`src/rtl/refill_arbiter.sv`:
```
// rtl/refill_arbiter.sv - two-requester WRAP4 line-refill arbiter on one AHB-Lite master port
//
// Purpose: arbitrates between an I-cache miss path (req0) and a next-line prefetcher
// (req1), issues one critical-word-first WRAP4 read burst for the winner, assembles the
// 128-bit line and returns it on that requester's response port.
//
// Ports:
//   hclk, hrstn                  clock, asynchronous active-low reset
//   reqN_valid / reqN_addr       refill request and critical-word byte address
//   reqN_ready                   one-cycle grant pulse, address latched on that edge
//   respN_valid / respN_err      one-cycle response pulse, error qualifier
//   respN_line                   assembled line, word w at bits [32w+31:32w]
//   haddr/htrans/hburst/hsize/hwrite   AHB-Lite master address/control (read-only)
//   hrdata/hready/hresp          AHB-Lite read data, transfer done/stall, error
module refill_arbiter #(
    parameter int DATA_WIDTH = 32,
    parameter int LINE_BITS  = 128,
    parameter int PRIO_INIT  = 0
) (
    input  logic                  hclk,
    input  logic                  hrstn,
    input  logic                  req0_valid,
    input  logic [31:0]           req0_addr,
    output logic                  req0_ready,
    output logic                  resp0_valid,
    output logic                  resp0_err,
    output logic [LINE_BITS-1:0]  resp0_line,
    input  logic                  req1_valid,
    input  logic [31:0]           req1_addr,
    output logic                  req1_ready,
    output logic                  resp1_valid,
    output logic                  resp1_err,
    output logic [LINE_BITS-1:0]  resp1_line,
    output logic [31:0]           haddr,
    output logic [1:0]            htrans,
    output logic [2:0]            hburst,
    output logic [2:0]            hsize,
    output logic                  hwrite,
    input  logic [DATA_WIDTH-1:0] hrdata,
    input  logic                  hready,
    input  logic                  hresp
);

    localparam logic [1:0] HTRANS_IDLE   = 2'b00;
    localparam logic [1:0] HTRANS_NONSEQ = 2'b10;
    localparam logic [1:0] HTRANS_SEQ    = 2'b11;

    typedef enum logic [2:0] {
        S_IDLE, S_ADDR, S_BURST, S_DRAIN, S_RESP, S_ERR
    } state_t;

    state_t                state_q, state_d;
    logic [31:0]           addr_q, addr_d;
    logic                  owner_q, owner_d;
    logic                  ptr_q, ptr_d;
    logic [1:0]            beat_q, beat_d;
    logic                  err_q, err_d;
    logic [LINE_BITS-1:0]  buf_q, buf_d;
    logic [LINE_BITS-1:0]  line0_q, line0_d;
    logic [LINE_BITS-1:0]  line1_q, line1_d;

    logic       grant;
    logic       win;
    logic       data_phase;
    logic       err_first;
    logic [1:0] wrap_idx;
    logic [1:0] cap_idx;
    logic       unused_addr_bits;

    // Word offsets [1:0] are never driven on the bus.
    assign unused_addr_bits = ^{req0_addr[1:0], req1_addr[1:0]};

    // Contention goes to the pointer side; a lone requester wins regardless.
    assign win   = (req0_valid && req1_valid) ? ptr_q : req1_valid;
    // Gated by reset so no grant can leak out while the block is held in reset.
    assign grant = (state_q == S_IDLE) && (req0_valid || req1_valid) && hrstn;

    assign req0_ready = grant && !win;
    assign req1_ready = grant &&  win;

    // beat_q counts accepted addresses, so the beat whose data is on hrdata
    // now is one behind it (wraps to word A+3 in DRAIN where beat_q is 0).
    assign wrap_idx   = addr_q[3:2] + beat_q;
    assign cap_idx    = addr_q[3:2] + beat_q - 2'd1;
    assign data_phase = (state_q == S_BURST) || (state_q == S_DRAIN);
    assign err_first  = data_phase && hresp && !hready;

    // State register
    always_ff @(posedge hclk or negedge hrstn) begin
        if (!hrstn) begin
            state_q <= S_IDLE;
        end else begin
            state_q <= state_d;
        end
    end

    // Next-state logic
    always_comb begin
        state_d = state_q;
        case (state_q)
            S_IDLE:  if (grant) state_d = S_ADDR;
            S_ADDR:  if (hready) state_d = S_BURST;
            S_BURST: begin
                if (err_first) state_d = S_ERR;
                else if (hready && beat_q == 2'd3) state_d = S_DRAIN;
            end
            S_DRAIN: begin
                if (err_first) state_d = S_ERR;
                else if (hready) state_d = S_RESP;
            end
            S_ERR:   if (hready) state_d = S_RESP;
            S_RESP:  state_d = S_IDLE;
            default: state_d = S_IDLE;
        endcase
    end

    // Output logic
    always_comb begin
        htrans      = HTRANS_IDLE;
        haddr       = 32'd0;
        resp0_valid = 1'b0;
        resp1_valid = 1'b0;
        case (state_q)
            S_ADDR: begin
                htrans = HTRANS_NONSEQ;
                haddr  = addr_q;
            end
            S_BURST: begin
                htrans = HTRANS_SEQ;
                haddr  = {addr_q[31:4], wrap_idx, 2'b00};
            end
            S_RESP: begin
                resp0_valid = !owner_q;
                resp1_valid =  owner_q;
            end
            default: ;
        endcase
    end

    assign resp0_err  = resp0_valid && err_q;
    assign resp1_err  = resp1_valid && err_q;
    assign resp0_line = line0_q;
    assign resp1_line = line1_q;
    assign hburst     = 3'b010;
    assign hsize      = 3'b010;
    assign hwrite     = 1'b0;

    // Datapath next-state
    always_comb begin
        addr_d  = addr_q;
        owner_d = owner_q;
        ptr_d   = ptr_q;
        beat_d  = beat_q;
        err_d   = err_q;
        buf_d   = buf_q;
        line0_d = line0_q;
        line1_d = line1_q;
        if (grant) begin
            owner_d = win;
            ptr_d   = !win;
            addr_d  = win ? {req1_addr[31:2], 2'b00} : {req0_addr[31:2], 2'b00};
            err_d   = 1'b0;
            beat_d  = 2'd0;
        end
        if (err_first) begin
            err_d = 1'b1;
        end
        case (state_q)
            S_ADDR:  if (hready) beat_d = 2'd1;
            S_BURST: begin
                if (hready) begin
                    buf_d[cap_idx*DATA_WIDTH +: DATA_WIDTH] = hrdata;
                    beat_d = beat_q + 2'd1;
                end
            end
            S_DRAIN: begin
                if (hready) begin
                    buf_d[cap_idx*DATA_WIDTH +: DATA_WIDTH] = hrdata;
                    // Publish only the completed line so each side's output
                    // stays stable until its next response.
                    if (owner_q) line1_d = buf_d;
                    else         line0_d = buf_d;
                end
            end
            default: ;
        endcase
    end

    always_ff @(posedge hclk or negedge hrstn) begin
        if (!hrstn) begin
            addr_q  <= 32'd0;
            owner_q <= 1'b0;
            ptr_q   <= (PRIO_INIT != 0);
            beat_q  <= 2'd0;
            err_q   <= 1'b0;
            buf_q   <= '0;
            line0_q <= '0;
            line1_q <= '0;
        end else begin
            addr_q  <= addr_d;
            owner_q <= owner_d;
            ptr_q   <= ptr_d;
            beat_q  <= beat_d;
            err_q   <= err_d;
            buf_q   <= buf_d;
            line0_q <= line0_d;
            line1_q <= line1_d;
        end
    end

endmodule

```
`config.mk`:
```
export PLATFORM = ihp-sg13g2
export DESIGN_NAME = refill_arbiter
export DESIGN_NICKNAME = d
export VERILOG_FILES = /design/src/rtl/refill_arbiter.sv
export SDC_FILE = /design/constraint.sdc
export NUM_CORES = 1
export LEC_CHECK = 0
export ABC_AREA = 0
export BUFFER_PORTS_ARGS = -buffer_cell sg13g2_buf_2
export CAP_MARGIN = 20
export CELL_PAD_IN_SITES_DETAIL_PLACEMENT = 0
export CELL_PAD_IN_SITES_GLOBAL_PLACEMENT = 1
export CORE_ASPECT_RATIO = 0.9
export CORE_MARGIN = 25
export CORE_UTILIZATION = 41
export CTS_BUF_LIST = sg13g2_buf_8
export DETAILED_ROUTE_END_ITERATION = 6
export GPL_ROUTABILITY_DRIVEN = 0
export GPL_TIMING_DRIVEN = 0
export HOLD_SLACK_MARGIN = 0.05
export PLACE_DENSITY_LB_ADDON = 0.25
export SLEW_MARGIN = 40
export SYNTH_ARGS = -nofsm -noshare
export SYNTH_HDL_FRONTEND = slang
export SYNTH_SLANG_ARGS = --single-unit
```
`constraint.sdc`:
```
create_clock -name hclk -period 1.2 [get_ports hclk]
set_input_delay 0.24 -clock hclk [delete_from_list [all_inputs] [get_ports hclk]]
set_output_delay 0.24 -clock hclk [all_outputs]
set_load 0.01 [all_outputs]
```
* Yosys cells after proc, flatten, opt, wreduce, memory -nomap -nowiden
Index checks and enable logic that the tools add are counted.
** Storage, ports and cells
- Output and inout bits :: 303
- Register bits after elaboration :: 424
- Input port bits :: 102
** Operators by class
- Reduce and logical (&&, ||, !) cells :: 22
- Bitwise logic cells :: 1
- Mux-type cells :: 20
- Shift operators :: 2
- Eq/ne operators :: 9
- Add/sub/neg operators :: 4
** Operators with widths (number)
- bitwise mux 128 bit :: 1
- variable shift 32 x 34 -> 128 bit, first input constant :: 1
- variable part select 32 x 34 -> 128 bit :: 1
- one-hot mux 32 bit (2 select lines) :: 1
- negation 7 -> 34 bit :: 1
- two-way mux 32 bit :: 1
- two-way mux 3 bit :: 6
- one-hot mux 3 bit (5 select lines) :: 1
- logical AND 1 bit :: 10
- AND reduction 3 bit :: 3
- one-hot mux 2 bit (2 select lines) :: 2
- equality test 3 x 2 -> 1 bit, second input constant :: 2
- equality test 3 bit, second input constant :: 2
- two-way mux 2 bit :: 3
- two-way mux 1 bit :: 5
- != test 2 bit, second input constant :: 2
- equality test 3 x 1 -> 1 bit, second input constant :: 1
- zero test 1 bit :: 3
- zero test 3 bit :: 1
- != test 3 x 2 -> 1 bit, second input constant :: 1
- adder 2 x 1 -> 2 bit, second input constant :: 1
- adder 2 bit :: 1
- equality test 2 bit, second input constant :: 1
- logical OR 1 bit :: 2
- 5 further kinds :: 5

* Longest topological paths before layout
Gate-level depths: netlist of the first run.
- Depth in word-level cells :: 6
- Mapped depth :: 9
- Mapped depth without buffers :: 5

* Worst setup path before layout of the first run
Ideal clock, no wire load.
- Path type :: register to register
- From :: register beat_q[1]
- To :: register buf_q[100]
- Clock period less this slack :: 1242 ps
- Cell stages (with the launch flop) :: 8
- Library setup time :: 122 ps
- Data arrival time :: 1120 ps
- Slack :: -42 ps
- Path through :: dfrbpq_1 > xor2_1 > buf_4 > mux2_1 > buf_2 > nor2_2 > buf_8 > mux2_1
** On the way
- Longest elaborated chain between the ends :: 5
- Elaborated cells on any way between the ends :: 6
- Those cells by class :: 3 x add/sub; 2 x shift; 1 x mux
** Ends and longest elaborated chain
- start, declared :: line 56 : logic [1:0] beat_q, beat_d;
- start signal, assigned :: line 203 : beat_q <= beat_d;
- adder 2 bit (*) :: line 84 : assign cap_idx = addr_q[3:2] + beat_q - 2'd1;
- subtractor 2 x 1 -> 2 bit (*) :: line 84
- negation 7 -> 34 bit (*) :: line 172, 178
- variable part select 32 x 34 -> 128 bit / variable shift 32 x 34 -> 128 bit (equally long branches) :: line 172, 178
- bitwise mux 128 bit (*) :: line 172, 178
- end signal, assigned :: line 205 : buf_q <= buf_d;
- end, declared :: line 58 : logic [LINE_BITS-1:0] buf_q, buf_d;
Every way passes the cells marked *; elsewhere a longest branch is shown, timed or not.
A chain may end at the register's enable or synchronous reset.

* Worst setup path after layout of the first run
- From :: register state_q[1]
- To :: register line1_q[67] (netlist: resp1_line[67])
** On the way
- Longest elaborated chain between the ends :: 2
** Ends and longest elaborated chain
- start, declared :: line 52 : state_t state_q, state_d;
- start signal, assigned :: line 93 : state_q <= state_d;
- equality test 3 x 2 -> 1 bit :: line 168 : case (state_q)
- AND reduction 3 bit (no source line)
- end signal, assigned :: line 207 : line1_q <= line1_d;
- end, declared :: line 60 : logic [LINE_BITS-1:0] line1_q, line1_d;
No other way between the ends.

==> metrics.txt, run 1 <==
Reg-to-Reg End resp1_line[67]$_DFFE_PN0P_; slack of the critical path -0.3680 ns; Commonest cells post-synth 422 x dfrbpq_1, 259 x a21oi_1, 164 x o21ai_1, 134 x mux2_1, 134 x nor2_1; Port Buffer Count 359; PD cells 1343 nW/um^2; die area 111700 sq um; Arr. time, crit path 1.77 ns; Mean Syn Cell Area 19.69 sq um; vias in the first global route 16160; Lkg Pwr 2500 nW; Setup crit end kind register; CP max stage cell dfrbpq_2; number of distinct library cells after synthesis 31; detailed-route via count 15190; Final Hold Fails 0; max-fanout violation count 0; worst-path cell chain buf_2, buf_8, inv_8, nor2_2, buf_2, nand4_1, buf_2, buf_8, buf_16, buf_16, buf_2, buf_8, buf_8, nand2_1, o21ai_1; n_taps 0; Hold Path Origin req1_addr[11]; status finished, violations left; number of cell rows 70; total negative slack -116.78 ns; worst skew pair latency 0.33 ns; synth top area cells dfrbpq_1 62%, mux2_1 7.3%, a21oi_1 7.1%; largest net degree at the start of global routing 9; global-route wire length before repair 138500 um; drt drc 0; Mapped Area 33100 sq um; initial antenna violation count 0; Worst Hold Class input pin to register; antenna viol nets, final 0; Nets 2543; Multi-input gate area 11170 sq um; pre-CTS setup slack -1.565 ns; Top delay family on crit path buffers and inverters; final period utilization 130.7%; CTS buffer count 63; Clock Root Buffer buf_8; cells after synthesis 1681; WL per Instance 40.40 um; minimum clock period 1.568 ns; WHS 0.09785 ns; RSZ-0062 raised after global routing yes; Required @ worst endpoint 1.40 ns; Antenna Cells 0; crit path max fanout 8; share of layout cells above drive strength 1 35.83%; synth warn 1; Placeable Area 79130 sq um; Register Area 20690 sq um; Starting Density 41.84%; Placed Area 37730 sq um; die height 319.6 um; most numerous cell in the Yosys netlist dfrbpq_1; relative slew slack 86.41%; crit path launch type register; I/O pins 405; cell taking the most area after synthesis dfrbpq_1; Max Root-Sink Buffers 3; sequential area share after synthesis 62.45%; count of max-cap constraint violations 0; top-area cell type share of the netlist area 62.45%; Slew Limit Fails 0; DRT iter0 DRCs 850; gr usage total 11.19%; worst r2r path cells 15; total gr overflow 0; Final Util 58.70%; fin area 46450 sq um; final setup fails 455; filler instances 3964; Die W 349.5 um; FF-to-FF Start state_q[1]$_DFFE_PN0P_; crit path kind register to register; violated checks setup timing; r2r setup slk -0.37 ns; Peak VDD IR 23230 uV; worst clock skew 0.01251 ns; Syn-to-layout area delta 40.32%; hpwl dp 76330 um; slowest stage delay, CP 0.23 ns; Vias per Instance 6.214; Min-Delay Path Depth 3; Slew @ Worst Pin 0.3407 ns; CTS H-tree depth 3; Worst Hold Path EP addr_q[11]$_DFFE_PN0P_; CTS tree built; Buf/Inv on CP 11; Worst-path clk slew 0.04 ns; Sink Count 422; FMAX 637.8 MHz; final wirelength 98770 um; 1st-pass router iterations 4; dominant synthesized flop cell dfrbpq_1; Yosys reg bits 422
flip-flops by register name (all words and copies together) (netlist names):
signal and cells:
buf_q 128, resp0_line 128, resp1_line 128, addr_q 30, state_q 3, beat_q 2, err_q 1, owner_q 1
ptr_q 1
cell usage in the layout, fill, tap and decap left out, types with 4 or more instances in the layout:
cell type and n:
nor2b_2 24, dlygate4sd3_1 29, mux2_1 133, o21ai_1 164
a21oi_2 85, or2_1 4, dfrbpq_2 7, buf_4 26
nor2b_1 12, buf_16 90, nor2_1 112, nor2_2 28
buf_1 182, a22oi_1 37, nand2_1 118, and2_1 126
a21oi_1 174, tielo 7, buf_2 404, nand2_2 16
nand2b_1 6, inv_1 35, dfrbpq_1 415, buf_8 185
per-layer routing:
layer	GRT usage, %	routed length, um
Metal3	19.49	47200
Metal4	0.4115	1975
Metal2	25.42	49600
Metal5	0	0
area by class of cell:
type / count / share of cell area (%)
Clock inverter: 4 / 0.07812
Timing Repair Buffer: 695 / 20.20
Clock buffer: 65 / 3.301
Tie cell: 9 / 0.1406
Inverter: 36 / 0.4570
Buffer: 156 / 7.250
Multi-Input combinational cell: 1058 / 24.04
Sequential cell: 422 / 44.53
worst reg2reg max path, stage delays in order, from the launching register on:
cell	delay (ns)
dfrbpq_2	0.23
buf_2	0.11
buf_8	0.08
inv_8	0.02
nor2_2	0.06
buf_2	0.09
nand4_1	0.10
buf_2	0.13
buf_8	0.09
buf_16	0.08
buf_16	0.09
buf_2	0.09
buf_8	0.08
buf_8	0.08
nand2_1	0.05
o21ai_1	0.05
through the flow:
stage	power [W]	std cells
global route	0.06536	2445
detailed placement	0.04836	2228
CTS	0.06052	2406
global placement	0.04764	2047
floorplan	0.03959	1688
finish	0.06238	2445
how the worst max path moves through the flow:
stage                           start                          to  slack (ns)  cells past startpoint
6_report       state_q[1]$_DFFE_PN0P_  resp1_line[67]$_DFFE_PN0P_       -0.37                     15
5_1_grt        state_q[0]$_DFFE_PN0P_                   haddr[30]       -0.47                      9
4_1_cts        state_q[1]$_DFFE_PN0P_                   haddr[15]       -0.38                     10
3_5_place_dp                    hrstn                  req1_ready       -1.57                     13
3_3_place_gp                    hrstn                  req1_ready       -4.78                      6
2_1_floorplan     beat_q[1]$_DFF_PN0_      buf_q[100]$_DFFE_PN0P_       -0.02                      7
timing repair:
action,4_1_cts,5_1_grt
endpoints found under the hold margin,18,11
hold buffers,18,11
setup buffers,101,52
pin swaps,43,45
setup endpoints to repair,481,466
gates resized for setup,528,185
cells by family (layout without fill, tap and decap cells):
| group | count (synthesis) | after routing | synth area share (%) |
|---|---|---|---|
| muxes | 134 | 134 | 7.345 |
| other | 2 | 9 | 0.04385 |
| DFF | 422 | 422 | 62.45 |
| AOI/OAI and AO/OA | 463 | 463 | 12.92 |
| xor gates and xnor gates | 4 | 4 | 0.1754 |
| buffers and inverters | 199 | 956 | 5.881 |
| and+or+nand+nor | 457 | 457 | 11.18 |
report_power, final:
group	internal, W	switching, W
Combinational	0.0126	0.0117
Sequential	0.0280	0.00238
Clock	0.00401	0.00360
Total	0.0447	0.0177
(Power assumes the default switching activity.)
==> run 2, diff against run 1 <==
--- a/config.mk
+++ b/config.mk
@@ -20,5 +20,4 @@
 export HOLD_SLACK_MARGIN = 0.05
 export PLACE_DENSITY_LB_ADDON = 0.25
-export SLEW_MARGIN = 40
 export SYNTH_ARGS = -nofsm -noshare
 export SYNTH_HDL_FRONTEND = slang
==> constraint.sdc (replaced) <==
create_clock -name hclk -period 1.2 [get_ports hclk]
set_input_delay 0.06 -clock hclk [delete_from_list [all_inputs] [get_ports hclk]]
set_output_delay 0.06 -clock hclk [all_outputs]
set_load 0.01 [all_outputs]
==> metrics.txt, run 2 (same netlist as run 1, synthesis figures left out) <==
status finished, violations left; violated checks setup timing; Antenna Cells 0 (unchanged); RSZ-0062 raised after global routing yes; Switch Pwr 0.01831 W (+3.5%); Reg-to-Reg End buf_q[104]$_DFFE_PN0P_; crit path launch type register; crit path kind register to register; DRT iter0 DRCs 915 (+7.6%); Lkg Pwr 2431 nW (-2.8%); Tot Pwr 0.06387 W (+2.4%); minimum clock period 1.412 ns (-0.1555 ns); count of max-cap constraint violations 0 (unchanged); n_taps 0 (unchanged); crit path max fanout 8 (unchanged); r2r setup slk -0.21 ns (+0.16 ns); Placeable Area 79130 sq um (unchanged); Syn-to-layout area delta 46.92%; CTS tree built; final period utilization 117.7% (-13 points); vias in the first global route 16360 (+1.2%); CTS buffer count 63 (unchanged); Final Hold Fails 0 (unchanged); Starting Density 41.84% (unchanged); commonest non-fill, non-tap cell in the layout dfrbpq_1; Worst Hold Class input pin to register; Clk pwr share 12.0% (-0.2 points); switch share 28.67% (+0.31 points); detailed-route via count 15530 (+2.2%); Worst-path clk slew 0.04 ns (about the same); Register Area 20690 sq um (unchanged); Min-Delay Path Depth 2 (-1); filler instances 3763 (-5.1%); initial antenna violation count 0 (unchanged); Sink Count 422 (unchanged); max-fanout violation count 0 (unchanged); Setup crit end kind register; Final Util 61.47% (+2.8 points); gr usage total 11.30% (+0.10 points); Reg power frac 47.8% (-1.0 points); Arr. time, crit path 1.62 ns (-0.15 ns); most frequent cells in the layout 415 x dfrbpq_1, 392 x buf_2, 173 x buf_1; total negative slack -57.51 ns (+59.27 ns); CTS H-tree depth 3 (unchanged); Required @ worst endpoint 1.41 ns (about the same); wire length on Metal3 47430 um (+0.49%); slowest stage delay, CP 0.20 ns (-0.03 ns); slack of the critical path -0.2125 ns (+0.1555 ns); 1st-pass router iterations 5 (+1); Die W 349.5 um (unchanged); FF-to-FF Start addr_q[3]$_DFFE_PN0P_; fin area 48640 sq um (+4.7%); drt drc 0 (unchanged); die height 319.6 um (unchanged); Slew @ Worst Pin 0.3526 ns (+0.01189 ns); die area 111700 sq um (unchanged); Slew Limit Fails 0 (unchanged); Nets 2578 (+1.4%); relative slew slack 85.94% (-0.47 points); CP max stage cell dfrbpq_2; Peak VDD IR 16220 uV (-30%); FMAX 708.0 MHz (+11%); Vias per Instance 6.262 (+0.78%); CP most frequent cell buf_8; Worst Hold Path EP buf_q[116]$_DFFE_PN0P_; internal power 0.04556 W (+2.0%); largest net degree at the start of global routing 9 (unchanged); WL per Instance 40.65 um (+0.62%); WHS 0.08771 ns (-0.01014 ns); Hold Path Origin hrdata[20]; worst-path cell chain xor2_1, buf_4, buf_8, mux2_1, buf_8, nor2_2, buf_2, buf_8, buf_16, mux2_1; final wirelength 100800 um (+2.1%); Port Buffer Count 359 (unchanged); total gr overflow 0 (unchanged); share of layout cells above drive strength 1 39.96% (+4.1 points); worst skew pair latency 0.33 ns (about the same); hpwl dp 76330 um (unchanged); worst r2r path cells 10 (-5); PD cells 1313 nW/um^2 (-2.2%); Top delay family on crit path buffers and inverters; Buf/Inv on CP 6 (-5); final setup fails 445 (-2.2%); number of cell rows 70 (unchanged); antenna viol nets, final 0 (unchanged); Max Root-Sink Buffers 3 (unchanged); global-route wire length before repair 139800 um (+0.98%); Gate power share 40.3% (+1.3 points); Clock Root Buffer buf_8; Placed Area 37730 sq um (unchanged); routed wl Metal4 3239 um (+64%); Multi-input gate area 11720 sq um (+5.0%); I/O pins 405 (unchanged); wl on Metal2 50110 um (+1.0%); worst clock skew 0.01121 ns (-0.001298 ns)
## run 2: changes by cell type in the layout (fill, tap and decap cells not counted), sizes merged
| cell | change |
|---|---|
| buf | -15 |
| dlygate4sd3 | +50 |
## run 2: how the worst max path moves through the flow
stage | slack (ns) | start | endpoint | depth (start not counted)
5_1_grt | -0.29 | state_q[0]$_DFFE_PN0P_ | req1_ready | 8
3_5_place_dp | -1.32 | hrstn | addr_q[7]$_DFFE_PN0P_ | 14
4_1_cts | -0.21 | state_q[1]$_DFFE_PN0P_ | req1_ready | 9
6_report | -0.21 | addr_q[3]$_DFFE_PN0P_ | buf_q[104]$_DFFE_PN0P_ | 10
3_3_place_gp | -4.50 | hrstn | addr_q[26]$_DFFE_PN0P_ | 7
2_1_floorplan | -0.02 | beat_q[1]$_DFF_PN0_ | buf_q[100]$_DFFE_PN0P_ | 7
## run 2: stage by stage
step / std cells / worst slack [ns]
after floorplan: 1688 / -0.02236
after global placement: 2047 / -4.505
after detailed placement: 2228 / -1.321
after CTS: 2432 / -0.2091
after global routing: 2480 / -0.2948
final: 2480 / -0.2125
## run 2: final cells by class
cell class | count | area share [%]
flip-flops and latches | 422 | 42.53
multi-input cells | 1058 | 24.10
repair buffers | 729 | 21.75
plain buffers | 157 | 7.827
clock buffers | 65 | 3.152
inverters | 36 | 0.4328
tie cells | 9 | 0.1343
clock inverters | 4 | 0.07461
## run 2: routing by layer
metal / global-route usage, % / part of all wire [%]
Metal5: 0 / 0.032
Metal4: 0.5247 / 3.2
Metal3: 19.51 / 47
Metal2: 25.75 / 50
## run 2: worst reg2reg max path, stage delays in order, from the launching register on
cell,delay (ns)
dfrbpq_2,0.20
xor2_1,0.11
buf_4,0.11
buf_8,0.08
mux2_1,0.17
buf_8,0.11
nor2_2,0.10
buf_2,0.10
buf_8,0.08
buf_16,0.08
mux2_1,0.15
## run 2: power by group through the flow
stage / Clock, W / Sequential [W] / Combinational (W)
after floorplan: 0 / 0.0306 / 0.00901
after global placement: 0 / 0.0306 / 0.0170
after detailed placement: 0 / 0.0304 / 0.0180
after CTS: 0.00763 / 0.0303 / 0.0223
after global routing: 0.00813 / 0.0310 / 0.0277
final: 0.00764 / 0.0305 / 0.0257
## run 2: repair_timing
item	4_1_cts	5_1_grt
endpoints found under the setup margin	459	457
hold endpoints to repair	91	0
pin swaps	37	119
hold buffers	79	0
setup buffers	62	67
gates resized for setup	466	420
==> run 3, diff against run 2 <==
CELL_PAD_IN_SITES_DETAIL_PLACEMENT = 2   (was 0)
CELL_PAD_IN_SITES_GLOBAL_PLACEMENT = 2   (was 1)
CORE_UTILIZATION = 35   (was 41)
==> metrics.txt, run 3 (same netlist as run 1, synthesis figures left out) <==
Setup crit end kind primary output; Gate power share 44.3% (+4.0 points); CTS H-tree depth 3 (unchanged); Die W 374.2 um (+7.1%); Placeable Area 92940 sq um (+17%); slowest stage delay, CP 0.21 ns (about the same); worst-path cell chain xor2_1, buf_4, buf_16, buf_8, xnor2_1, a22oi_1, nor2_2, buf_8; DRT iter0 DRCs 1159 (+27%); FMAX 640.2 MHz (-9.6%); status finished, violations left; 1st-pass router iterations 4 (-1); die height 341.8 um (+6.9%); I/O pins 405 (unchanged); Sink Count 422 (unchanged); switch share 30.28% (+1.6 points); final period utilization 130.2% (+12 points); final wirelength 126800 um (+26%); antenna viol nets, final 0 (unchanged); relative slew slack 86.32% (+0.38 points); worst clock skew 0.02197 ns (+0.01075 ns); gr usage total 11.77% (+0.47 points); Syn-to-layout area delta 55.08%; Switch Pwr 0.02105 W (+15%); CP most frequent cell buf_8; crit path launch type register; Buf/Inv on CP 4 (-2); Worst Hold Class input pin to register; drt drc 0 (unchanged); Reg power frac 44.4% (-3.4 points); Port Buffer Count 359 (unchanged); Required @ worst endpoint 1.14 ns (-0.27 ns); PD cells 1354 nW/um^2 (+3.1%); detailed-route via count 16630 (+7.1%); total negative slack -112.86 ns (-55.35 ns); Post-Layout Cell Count 2534 (+2.2%); Slew Limit Fails 0 (unchanged); internal power 0.04847 W (+6.4%); CTS tree built; die area 127900 sq um (+14%); n_taps 0 (unchanged); Vias per Instance 6.561 (+4.8%); hpwl dp 86780 um (+14%); Starting Density 35.62% (-6.2 points); CTS buffer count 63 (unchanged); Slew @ Worst Pin 0.3430 ns (-0.009595 ns); crit path kind register to primary output; largest net degree at the start of global routing 9 (unchanged); Arr. time, crit path 1.50 ns (-0.12 ns); Max Root-Sink Buffers 3 (unchanged); dpl cells 2232 (+0.18%); count of max-cap constraint violations 0 (unchanged); share of layout cells above drive strength 1 44.53% (+4.6 points); total gr overflow 0 (unchanged); WL per Instance 50.02 um (+23%); Peak VDD IR 28750 uV (+77%); Top delay family on crit path buffers and inverters; number of cell rows 76 (+8.6%); crit path max fanout 8 (unchanged); Worst-path clk slew 0.04 ns (about the same); CP max stage cell dfrbpq_2; global-route wire length before repair 165100 um (+18%); fin area 51340 sq um (+5.6%); Clock Root Buffer buf_8; Final Hold Fails 0 (unchanged); Final Util 55.24% (-6.2 points); commonest non-fill, non-tap cell in the layout dfrbpq_1; Clk pwr share 11.3% (-0.7 points); violated checks setup timing; Nets 2630 (+2.0%); initial antenna violation count 0 (unchanged); final setup fails 455 (+2.2%); vias in the first global route 17520 (+7.1%); Placed Area 37760 sq um (about the same); most frequent cells in the layout 415 x dfrbpq_1, 386 x buf_2, 201 x a21oi_2; RSZ-0062 raised after global routing yes; slack of the critical path -0.3620 ns (-0.1496 ns); worst skew pair latency 0.35 ns (+0.02 ns); max-fanout violation count 0 (unchanged); Lkg Pwr 3142 nW (+29%); minimum clock period 1.562 ns (+0.1496 ns)
-- run 3: cell types whose count changed in the layout (fill, tap and decap cells not counted), sizes merged --
| cell | change |
|---|---|
| dlygate4sd3 | +1 |
| inv | +1 |
| antennanp | +1 |
| buf | +51 |
-- run 3: area by class of cell --
class                           count  area (sq um)
Clock buffer                       65          1533
Timing Repair Buffer              791         12990
Clock inverter                      5         39.92
Inverter                           36         215.9
Multi-Input combinational cell   1058         12120
Sequential cell                   422         20690
Tie cell                            9         65.32
Fill cell                        5111         41600
Buffer                            147          3681
Antenna cell                        1         5.443
-- run 3: worst paths after layout --
check	cells past startpoint	endpoint	from	slack, ns
hold reg to reg	2	resp1_line[59]$_DFFE_PN0P_	resp1_line[59]$_DFFE_PN0P_	0.28
max in group asynchronous	7	resp1_line[46]$_DFFE_PN0P_	hrstn	0.02
hold / removal	2	buf_q[124]$_DFFE_PN0P_	hrdata[28]	0.09
setup reg to reg	11	resp1_line[109]$_DFFE_PN0P_	beat_q[1]$_DFF_PN0_	-0.35
setup / recovery	8	haddr[3]	beat_q[1]$_DFF_PN0_	-0.36
min in group asynchronous	2	resp0_line[11]$_DFFE_PN0P_	hrstn	0.19
-- run 3: stage by stage --
stage	hold WS (ns)	worst slack (ns)	power (W)
after floorplan	0.1570	-0.02236	0.03959
after global placement	0.2383	-4.622	0.04788
after detailed placement	0.2430	-1.083	0.04912
after CTS	0.05028	-0.2189	0.06479
after global routing	0.05464	-0.4586	0.07247
final	0.09116	-0.3620	0.06952
-- run 3: layer usage --
| layer | vias up | wire [um] | track usage, % |
|---|---|---|---|
| Metal5 | - | 4 | 0 |
| Metal4 | 2 | 5257 | 0.5053 |
| Metal3 | 376 | 48600 | 16.77 |
| Metal2 | 8529 | 72900 | 31.24 |
| Metal1 | 7719 | - | - |
-- run 3: timing repair --
action | 4_1_cts | 5_1_grt
endpoints found under the hold margin | 78 | 5
pin swaps | 113 | 140
gates resized for setup | 768 | 369
setup buffers | 101 | 84
hold buffers | 77 | 3
endpoints found under the setup margin | 473 | 467
-- run 3: worst reg2reg max path, delay by kind of cell (launching register included) --
| family | cells | stage delay, ns |
|---|---|---|
| XOR/XNOR | 1 | 0.14 |
| buffers and inverters | 6 | 0.62 |
| AO/OA/AOI/OAI | 3 | 0.35 |
| flip-flops | 1 | 0.21 |
| AND/OR/NAND/NOR | 1 | 0.07 |
-- run 3: power by group through the flow --
stage	clock (W)	sequential, W	combinational, W
6_report	0.00786	0.0309	0.0308
4_1_cts	0.00775	0.0305	0.0265
5_1_grt	0.00839	0.0313	0.0328
3_5_place_dp	0	0.0305	0.0186
2_1_floorplan	0	0.0306	0.00901
3_3_place_gp	0	0.0307	0.0172
